==> src/rtl/button_pkg.sv <==
// Shared definitions for the push-button debouncer.
//   btn_state_e          : per-channel FSM state encoding
//   DEF_N_BUTTONS        : default channel count
//   DEF_DEBOUNCE_CYCLES  : default stability window (10 ms at 50 MHz)
//   DEF_HOLD_CYCLES      : default long-press window (1 s at 50 MHz)
package button_pkg;

    typedef enum logic [1:0] {
        IDLE,
        DB_PRESS,
        PRESSED,
        DB_RELEASE
    } btn_state_e;

    localparam int DEF_N_BUTTONS       = 3;
    localparam int DEF_DEBOUNCE_CYCLES = 500000;
    localparam int DEF_HOLD_CYCLES     = 50000000;

endpackage

==> src/rtl/button_channel.sv <==
// One push-button channel: 2-flop synchronizer, debounce FSM, hold counter.
//   i_clock         : system clock, rising edge
//   i_nreset        : asynchronous active-low reset
//   i_button_n      : raw active-low button, asynchronous to i_clock
//   o_pressed       : debounced level, 1 = held down
//   o_press_pulse   : one-cycle strobe on accepted press
//   o_release_pulse : one-cycle strobe on accepted release
//   o_hold_pulse    : one-cycle strobe once a press has lasted HOLD_CYCLES
module button_channel
    import button_pkg::*;
#(
    parameter int DEBOUNCE_CYCLES = DEF_DEBOUNCE_CYCLES,
    parameter int HOLD_CYCLES     = DEF_HOLD_CYCLES
) (
    input  logic i_clock,
    input  logic i_nreset,
    input  logic i_button_n,
    output logic o_pressed,
    output logic o_press_pulse,
    output logic o_release_pulse,
    output logic o_hold_pulse
);

    localparam int DB_W   = $clog2(DEBOUNCE_CYCLES + 1);
    localparam int HOLD_W = $clog2(HOLD_CYCLES + 1);

    localparam logic [DB_W-1:0]   DB_MAX    = DB_W'(DEBOUNCE_CYCLES);
    localparam logic [HOLD_W-1:0] HOLD_MAX  = HOLD_W'(HOLD_CYCLES);
    localparam logic [HOLD_W-1:0] HOLD_LAST = HOLD_W'(HOLD_CYCLES - 1);

    logic             r_sync1;
    logic             r_sync2;
    btn_state_e       r_state;
    logic [DB_W-1:0]  r_db_cnt;
    logic [HOLD_W-1:0] r_hold_cnt;
    logic             r_pressed;
    logic             r_press_pulse;
    logic             r_release_pulse;
    logic             r_hold_pulse;

    // Synchronizer idles at 1 (released) so reset never looks like a press.
    always_ff @(posedge i_clock or negedge i_nreset) begin
        if (!i_nreset) begin
            r_sync1 <= 1'b1;
            r_sync2 <= 1'b1;
        end else begin
            r_sync1 <= i_button_n;
            r_sync2 <= r_sync1;
        end
    end

    always_ff @(posedge i_clock or negedge i_nreset) begin
        if (!i_nreset) begin
            r_state         <= IDLE;
            r_db_cnt        <= '0;
            r_hold_cnt      <= '0;
            r_pressed       <= 1'b0;
            r_press_pulse   <= 1'b0;
            r_release_pulse <= 1'b0;
            r_hold_pulse    <= 1'b0;
        end else begin
            r_press_pulse   <= 1'b0;
            r_release_pulse <= 1'b0;
            r_hold_pulse    <= 1'b0;

            // Hold timer runs while the button is logically down, including
            // the release-debounce window; it saturates so only one hold
            // strobe is produced per press.
            if ((r_state == PRESSED || r_state == DB_RELEASE) &&
                r_hold_cnt != HOLD_MAX) begin
                r_hold_cnt <= r_hold_cnt + 1'b1;
                if (r_hold_cnt == HOLD_LAST)
                    r_hold_pulse <= 1'b1;
            end

            case (r_state)
                IDLE: begin
                    r_hold_cnt <= '0;
                    if (!r_sync2) begin
                        r_state  <= DB_PRESS;
                        r_db_cnt <= '0;
                    end
                end
                DB_PRESS: begin
                    if (r_sync2) begin
                        r_state <= IDLE;
                    end else if (r_db_cnt == DB_MAX) begin
                        r_state       <= PRESSED;
                        r_pressed     <= 1'b1;
                        r_press_pulse <= 1'b1;
                    end else begin
                        r_db_cnt <= r_db_cnt + 1'b1;
                    end
                end
                PRESSED: begin
                    if (r_sync2) begin
                        r_state  <= DB_RELEASE;
                        r_db_cnt <= '0;
                    end
                end
                DB_RELEASE: begin
                    if (!r_sync2) begin
                        r_state <= PRESSED;
                    end else if (r_db_cnt == DB_MAX) begin
                        r_state         <= IDLE;
                        r_pressed       <= 1'b0;
                        r_release_pulse <= 1'b1;
                    end else begin
                        r_db_cnt <= r_db_cnt + 1'b1;
                    end
                end
                default: r_state <= IDLE;
            endcase
        end
    end

    assign o_pressed       = r_pressed;
    assign o_press_pulse   = r_press_pulse;
    assign o_release_pulse = r_release_pulse;
    assign o_hold_pulse    = r_hold_pulse;

endmodule

==> src/rtl/button_debounce.sv <==
// Multi-channel push-button debouncer; one independent button_channel per bit.
//   i_clock         : system clock, rising edge
//   i_nreset        : asynchronous active-low reset
//   i_button_n      : raw active-low buttons [N_BUTTONS]
//   o_pressed       : debounced levels [N_BUTTONS]
//   o_press_pulse   : press strobes [N_BUTTONS]
//   o_release_pulse : release strobes [N_BUTTONS]
//   o_hold_pulse    : long-press strobes [N_BUTTONS]
module button_debounce
    import button_pkg::*;
#(
    parameter int N_BUTTONS       = DEF_N_BUTTONS,
    parameter int DEBOUNCE_CYCLES = DEF_DEBOUNCE_CYCLES,
    parameter int HOLD_CYCLES     = DEF_HOLD_CYCLES
) (
    input  logic                 i_clock,
    input  logic                 i_nreset,
    input  logic [N_BUTTONS-1:0] i_button_n,
    output logic [N_BUTTONS-1:0] o_pressed,
    output logic [N_BUTTONS-1:0] o_press_pulse,
    output logic [N_BUTTONS-1:0] o_release_pulse,
    output logic [N_BUTTONS-1:0] o_hold_pulse
);

    for (genvar g = 0; g < N_BUTTONS; g++) begin : g_chan
        button_channel #(
            .DEBOUNCE_CYCLES (DEBOUNCE_CYCLES),
            .HOLD_CYCLES     (HOLD_CYCLES)
        ) u_chan (
            .i_clock         (i_clock),
            .i_nreset        (i_nreset),
            .i_button_n      (i_button_n[g]),
            .o_pressed       (o_pressed[g]),
            .o_press_pulse   (o_press_pulse[g]),
            .o_release_pulse (o_release_pulse[g]),
            .o_hold_pulse    (o_hold_pulse[g])
        );
    end

endmodule

==> config.mk <==
export PLATFORM = asap7
export DESIGN_NAME = button_debounce
export DESIGN_NICKNAME = d
export VERILOG_FILES = /design/src/rtl/button_pkg.sv /design/src/rtl/button_channel.sv /design/src/rtl/button_debounce.sv
export SDC_FILE = /design/constraint.sdc
export NUM_CORES = 1
export LEC_CHECK = 0
export BUFFER_PORTS_ARGS = -buffer_cell BUFx3_ASAP7_75t_R
export CAP_MARGIN = 0
export CORE_UTILIZATION = 50
export CORNER = BC
export CTS_CLUSTER_DIAMETER = 25
export CTS_CLUSTER_SIZE = 10
export DETAILED_ROUTE_END_ITERATION = 6
export PLACE_DENSITY = 0.79
export SLEW_MARGIN = 20
export SYNTH_ARGS = -nofsm -noshare
export SYNTH_HDL_FRONTEND = slang
export SYNTH_HIERARCHICAL = 1
export SYNTH_MINIMUM_KEEP_SIZE = 0
export SYNTH_SLANG_ARGS = --single-unit
==> constraint.sdc <==
# times in ps, capacitances in fF
create_clock -name i_clock -period 267 [get_ports i_clock]
set_clock_uncertainty 15 [all_clocks]
set_input_delay 40.05 -clock i_clock [delete_from_list [all_inputs] [get_ports i_clock]]
set_output_delay 40.05 -clock i_clock [all_outputs]
set_load 1 [all_outputs]
==> summary.txt, run 1 <==
Final layout
  • Antenna Cells: 0
  • Share of layout cells above drive strength 1: between 20 and 30%
  • Fillcell total: 1285
  • Area Overhead vs Synth: 14.8%
  • # nets final: 1180

Floorplanning
  • Die Span Y: between 15 and 20 um
  • Die width: ~18 um
  • Core area: about 270 um2
  • Die area: approximately 340 um2
  • Boundary pin count: 17
  • Rows: 60
  • Initial core utilization: between 50% and 60%

STA
  • PnR worst setup slack: between 10 and 15 ps
  • Min Clock Period, post-route: ~250 ps
  • Slew Limit Headroom: just over 70%
  • Top achievable clock speed: just under 4000 MHz
  • Setup violations, final: 0
  • RSZ-0062 raised after global routing: no
  • Final hold vios: 0
  • TNS Setup: 0 ps
  • Tightest Pin Transition: between 90 and 100 ps
  • Max-slew violations: 0
  • Final worst path period share: a little over nine tenths

Setup path
  • Critical path startpoint category: register
  • Classification of the worst setup path: reg -> reg
  • Data required, critical path: slightly below 300 ps
  • Critical path endpoint category: register
  • Critical-path maximum fanout: 12
  • WP data arrival: roughly 280 ps

Drt
  • DRC Markers: 0
  • Total Routed Length: approximately 2400 um
  • Initial DRC Count: between 200 and 300
  • DRT antenna net count: 0
  • Drt pass-1 iters: 4
  • Drt via density: 7.54
  • Routed len/inst: approximately 1.9 um
  • Vias: between 9000 and 10000

Global route
  • Largest net degree at the start of global routing: 23
  • First-pass GRT wire length: 4060 um
  • Grt ovf: 0
  • Gr usage total: ~8.8%
  • Vias in the first global route: around 8700

Yosys
  • Synth top area share: approximately 44%
  • Largest area contributor in the netlist: DFFASRHQNx1
  • Netlist Area Pre-Place: between 100 and 150 um2
  • YS warnings: 35
  • Largest cells by area after synthesis: DFFASRHQNx1, INVx1, OR4x1
  • Syn_area_per_cell: around 0.14 um2
  • Post-synthesis sequential area ratio: ~44%
  • Synth Instances: 952
  • Yosys reg bits: 159
  • Netlist cell types: 39

Clock network
  • Later-pin clock latency in the skew report: 63 ps
  • Num Clock Sinks: ~160
  • Hold_buf cts: 16
  • Clock transition at path regs: 13 ps
  • Clk buf depth: 2
  • Clock buffer count from CTS: 17
  • Post-CTS Setup Bufs: 0
  • CTS-repair resized insts: 0
  • CTS H-tree depth: 4
  • Root Driver: BUFx4
  • CTS tree: built

Place
  • I/O Buffers: 16
  • GPL Wtd Cong: about 0.6
  • HPWL after DPL: 1720 um
  • Pre-CTS setup slack: roughly 20 ps

Power
  • Leakage: a little under 80 nW
  • Pwr Density: 9870 mW/mm2
  • Max IR drop VDD: between 0.008 and 0.009 V

Run
  • Max_cap viols: 0

Hold path
  • Hold WC Path Type: in -> async

Outcome
  • Outcome: complete, no violations
## Yosys cell counts (all sizes together)
| library cell | number |
|---|---|
| AND2 | 41 |
| AND3 | 36 |
| AND4 | 29 |
| AND5 | 20 |
| AO21 | 41 |
| AO211 | 4 |
| AO22 | 1 |
| AO221 | 6 |
| AO32 | 3 |
| AOI21 | 15 |
| AOI211 | 15 |
| AOI22 | 4 |
| BUF | 53 |
| DFFASRHQN | 159 |
| INV | 117 |
| NAND2 | 35 |
| NAND3 | 2 |
| NOR2 | 49 |
| NOR3 | 6 |
| OA21 | 15 |
| OA211 | 34 |
| OAI21 | 38 |
| OAI22 | 22 |
| OR2 | 36 |
| OR3 | 59 |
| OR4 | 52 |
| OR5 | 35 |
| TIEHI | 3 |
| XNOR2 | 10 |
| XOR2 | 12 |
## power breakdown
part           internal, mW  total, mW  switching, mW
logic                0.0585      0.168          0.109
clock network         0.468      0.836          0.368
registers             0.522      0.537         0.0153
## logic make-up after synthesis
kind of cell	Yosys count	synth area share, %
buffers and inverters	170	6.90
flip-flops	159	44.3
AO/OA/AOI/OAI	198	17.6
XOR/XNOR	22	2.59
other	3	0.0965
AND/OR/NAND/NOR	400	28.4
## per-layer routing
metal | global-route usage (%) | vias to the layer above | wire length, um
M7 | 0 | - | 0
M1 | - | 3707 | -
M6 | 0 | 0 | 0
M3 | 18.4 | 599 | 1270
M4 | 1.68 | 28 | 222
M5 | 1.60 | 0 | 27
M2 | 21.2 | 5532 | 915
## stage by stage
step	instance area (um2)	utilization (%)	hold WS, ps	power, mW	cells
floorplan	143	-	-0.742	0.667	1108
global placement	150	56.3	15.9	0.708	1260
detailed placement	150	56.3	16.2	0.710	1260
CTS	156	58.7	4.87	1.55	1308
global route	156	58.7	2.62	1.59	1308
finish	156	58.7	4.76	1.54	1308
## state kept, by name (all words and copies together), names as in the netlist
name	flops
g_chan.u_chan/r_state	6
g_chan.u_chan/o_release_pulse	3
g_chan.u_chan/r_hold_cnt	78
g_chan.u_chan/o_pressed	3
g_chan.u_chan/r_sync2	3
g_chan.u_chan/o_hold_pulse	3
g_chan.u_chan/r_db_cnt	57
g_chan.u_chan/o_press_pulse	3
g_chan.u_chan/r_sync1	3
## path summary, 6_finish.rpt
| check | startpoint | end | slack, ps | cells past startpoint |
|---|---|---|---|---|
| max | g_chan[0].u_chan/r_hold_cnt[4]$_DFFE_PN0P_ | g_chan[0].u_chan/r_hold_cnt[14]$_DFFE_PN0P_ | 14 | 5 |
| min | i_nreset | g_chan[0].u_chan/r_sync1$_DFF_PN1_ | 5 | 4 |
| max reg2reg | g_chan[0].u_chan/r_hold_cnt[4]$_DFFE_PN0P_ | g_chan[0].u_chan/r_hold_cnt[14]$_DFFE_PN0P_ | 14 | 5 |
| min reg2reg | g_chan[0].u_chan/r_sync1$_DFF_PN1_ | g_chan[0].u_chan/r_sync2$_DFF_PN1_ | 16 | 1 |
| max in group asynchronous | i_nreset | g_chan[0].u_chan/r_hold_cnt[9]$_DFFE_PN0P_ | 169 | 5 |
| min in group i_clock | i_button_n[0] | g_chan[0].u_chan/r_sync1$_DFF_PN1_ | 8 | 5 |
## cells in the final DEF (no fill, tap or decap), drive strengths merged, types with 6 or more instances in the layout
master | netlist | routed
OR3 | 59 | 59
AOI21 | 15 | 15
OAI22 | 22 | 22
AOI211 | 15 | 15
NOR3 | 6 | 6
AND3 | 36 | 36
INV | 117 | 125
OAI21 | 38 | 38
OA21 | 15 | 15
AND5 | 20 | 20
AO21 | 41 | 41
OR5 | 35 | 35
AND4 | 29 | 29
AO221 | 6 | 6
BUF | 53 | 124
XNOR2 | 10 | 10
OR4 | 52 | 52
TIEHI | 3 | 159
AND2 | 41 | 41
OA211 | 34 | 34
NOR2 | 49 | 49
XOR2 | 12 | 12
NAND2 | 35 | 35
DFFASRHQN | 159 | 159
OR2 | 36 | 36
## layout make-up
class                   instances  area, um2  share of cell area, %
flip-flops and latches        159       60.3                   38.6
inverters                     117       5.12                   3.28
repair buffers                101       8.72                   5.58
multi-input cells             620       66.2                   42.4
clock buffers                  23       4.33                   2.77
tie cells                     159       6.95                   4.45
clock inverters                 9       1.04                  0.663
well taps                     120       3.50                   2.24
## critical path, cell delays in order (launching register included)
cell         delay [ps]
DFFASRHQNx1          58
OR4x1                33
OR3x1                47
OR4x1                40
XOR2x2               28
AND2x2               14
Power figures use the tool's default switching activity.
==> run 2: changes to the inputs <==
CTS_BUF_LIST = BUFx8_ASAP7_75t_R   (was default)
==> run 2 against run 1 <==
  * Register-to-register slack about the same
  * Non-clock buffer count down 6
  * Cell count down 0.46%
  * Sequential power about the same
  * Utilization down 0.47 points
  * Sequential share of layout area up 0.31 points
  * Routed wire length down 1.1%
  * Setup slack about the same
  * Clock-buffer cell count down 4
  * Global-route usage down 0.099 points
  * Critical path type unchanged
  * Highest routed layer unchanged
==> summary.txt, run 2 (synthesized netlist as in run 1, its figures left out) <==
Outcome
  • Outcome: complete, no violations

STA
  • TNS Setup: 0 ps
  • Min Clock Period, post-route: approximately 250 ps
  • Top achievable clock speed: 3950 MHz
  • Max-slew violations: 0
  • Slew Limit Headroom: between 60% and 70%
  • PnR worst setup slack: approximately 14 ps
  • Tightest Pin Transition: 109 ps
  • Setup violations, final: 0
  • Final worst path period share: a little over nine tenths
  • RSZ-0062 raised after global routing: no
  • Final hold vios: 0

Setup path
  • Critical path endpoint category: register
  • Critical-path maximum fanout: 12
  • Crit-path cells: OR4x1 -> OR3x1 -> OR4x1 -> XOR2x2 -> AND2x2
  • Critical path startpoint category: register
  • CP max-delay cell: DFFASRHQNx1
  • WP data arrival: 271 ps
  • Classification of the worst setup path: reg -> reg
  • Top cell by count, worst path: OR4x1
  • Largest stage delay, worst path: between 50 and 60 ps
  • Data required, critical path: ~280 ps

Clock network
  • CTS H-tree depth: 4
  • Clock transition at path regs: 14 ps
  • Clk buf depth: 2
  • Later-pin clock latency in the skew report: between 40 and 50 ps
  • Clock buffer count from CTS: 17
  • CTS-repair resized insts: 0
  • Root Driver: BUFx8
  • Num Clock Sinks: between 150 and 200
  • Post-CTS Setup Bufs: 0
  • CTS tree: built

Final layout
  • Final design utilization: approximately three fifths
  • Sequential cell area: between 60 and 70 um2
  • Multi-input combinational cell area: approximately 66 um2
  • Final instance area: ~150 um2
  • Most frequent cells in the layout: DFFASRHQNx1, TIEHIx1, INVx1
  • Reg with most FFs: g_chan.u_chan/r_hold_cnt
  • Share of layout cells above drive strength 1: 24.5%
  • Fin cells: 1302
  • Top flop regs: g_chan.u_chan/r_hold_cnt x78, g_chan.u_chan/r_db_cnt x57, g_chan.u_chan/r_state x6
  • Fillcell total: ~1300
  • Antenna Cells: 0
  • Max FFs per register: 78
  • Area Overhead vs Synth: 13.9%
  • # nets final: ~1200

Drt
  • DRT antenna net count: 0
  • Vias: just under 10000
  • Total Routed Length: about 2400 um
  • Initial DRC Count: about 250
  • Drt pass-1 iters: 4
  • DRC Markers: 0
  • Drt via density: ~7.6
  • Routed len/inst: approximately 1.9 um

Place
  • GPL Wtd Cong: 0.584
  • Cell Area, Placed: about 150 um2
  • Pre-CTS setup slack: roughly 20 ps
  • # placed instances: approximately 1300
  • HPWL after DPL: about 1700 um
  • I/O Buffers: 16

Floorplanning
  • Die width: approximately 18 um
  • Die Span Y: 18.5 um
  • Boundary pin count: 17
  • Core area: ~270 um2
  • Initial core utilization: 51.1%
  • Die area: 342 um2
  • Rows: 60

Hold path
  • Hold WC Path Type: in -> async

Global route
  • Vias in the first global route: 8672
  • Largest net degree at the start of global routing: 38
  • Grt ovf: 0
  • Gr usage total: under 10%
  • First-pass GRT wire length: 4030 um

Run
  • Max_cap viols: 0

Power
  • Leakage: about 76 nW
  • Pwr Density: 9050 mW/mm2
  • Max IR drop VDD: around 0.0074 V
[run 2: cell count changes in the layout (fill, tap and decap cells not counted)]
cell    previous run  this run
BUFx2             18        10
INVx1            117       119
BUFx4              1         0
BUFx10            16         0
BUFx8              2        19
BUFx12             2         0
INVx2              0         2
[run 2: cell type report]
type,instances,share of cell area [%]
clock inverter,13,0.800
tap,120,2.26
timing repair buffer,95,5.35
sequential,159,38.9
inverter,117,3.30
multi-input combinational,620,42.7
clock buffer,19,2.15
tie,159,4.49
[run 2: worst paths after layout]
path,from,end,slack (ps),cells after the start
min in group i_clock,i_button_n[2],g_chan[2].u_chan/r_sync1$_DFF_PN1_,10,4
hold reg to reg,g_chan[0].u_chan/r_sync1$_DFF_PN1_,g_chan[0].u_chan/r_sync2$_DFF_PN1_,16,1
max in group asynchronous,i_nreset,g_chan[1].u_chan/r_hold_cnt[9]$_DFFE_PN0P_,162,3
setup reg to reg,g_chan[0].u_chan/r_hold_cnt[4]$_DFFE_PN0P_,g_chan[0].u_chan/r_hold_cnt[14]$_DFFE_PN0P_,14,5
hold / removal,i_nreset,g_chan[0].u_chan/o_pressed$_DFFE_PN0P_,0.9,2
setup / recovery,g_chan[0].u_chan/r_hold_cnt[4]$_DFFE_PN0P_,g_chan[0].u_chan/r_hold_cnt[14]$_DFFE_PN0P_,14,5
[run 2: power breakdown]
part	internal, mW	leakage, nW	switching, mW
registers	0.521	16.0	0.0153
clock network	0.347	3.62	0.353
logic	0.0572	56.7	0.108
[run 2: worst max-delay path, delay by kind of cell (launching register included)]
family           cells  cell delay, ps
AND/OR/NAND/NOR      4             134
flip-flops           1              58
XOR/XNOR             1              27
[run 2: per-stage QoR]
| step | hold WS (ps) | power [mW] |
|---|---|---|
| CTS | 0.847 | 1.41 |
| detailed placement | 16.2 | 0.710 |
| global route | 1.32 | 1.45 |
| global placement | 15.9 | 0.708 |
| floorplan | -0.742 | 0.667 |
| finish | 0.859 | 1.40 |
[run 2: timing repair]
action | CTS | global route
hold buffers | 10 | 0
endpoints found under the hold margin | 24 | 0
endpoints found under the setup margin | 0 | 0
[run 2: layer usage]
| layer | wire, um | GRT usage (%) |
|---|---|---|
| M2 | 903 | 21.1 |
| M3 | 1260 | 18.0 |
| M4 | 219 | 1.70 |
| M5 | 31 | 1.57 |
| M6 | 0 | 0 |
| M7 | 0 | 0 |
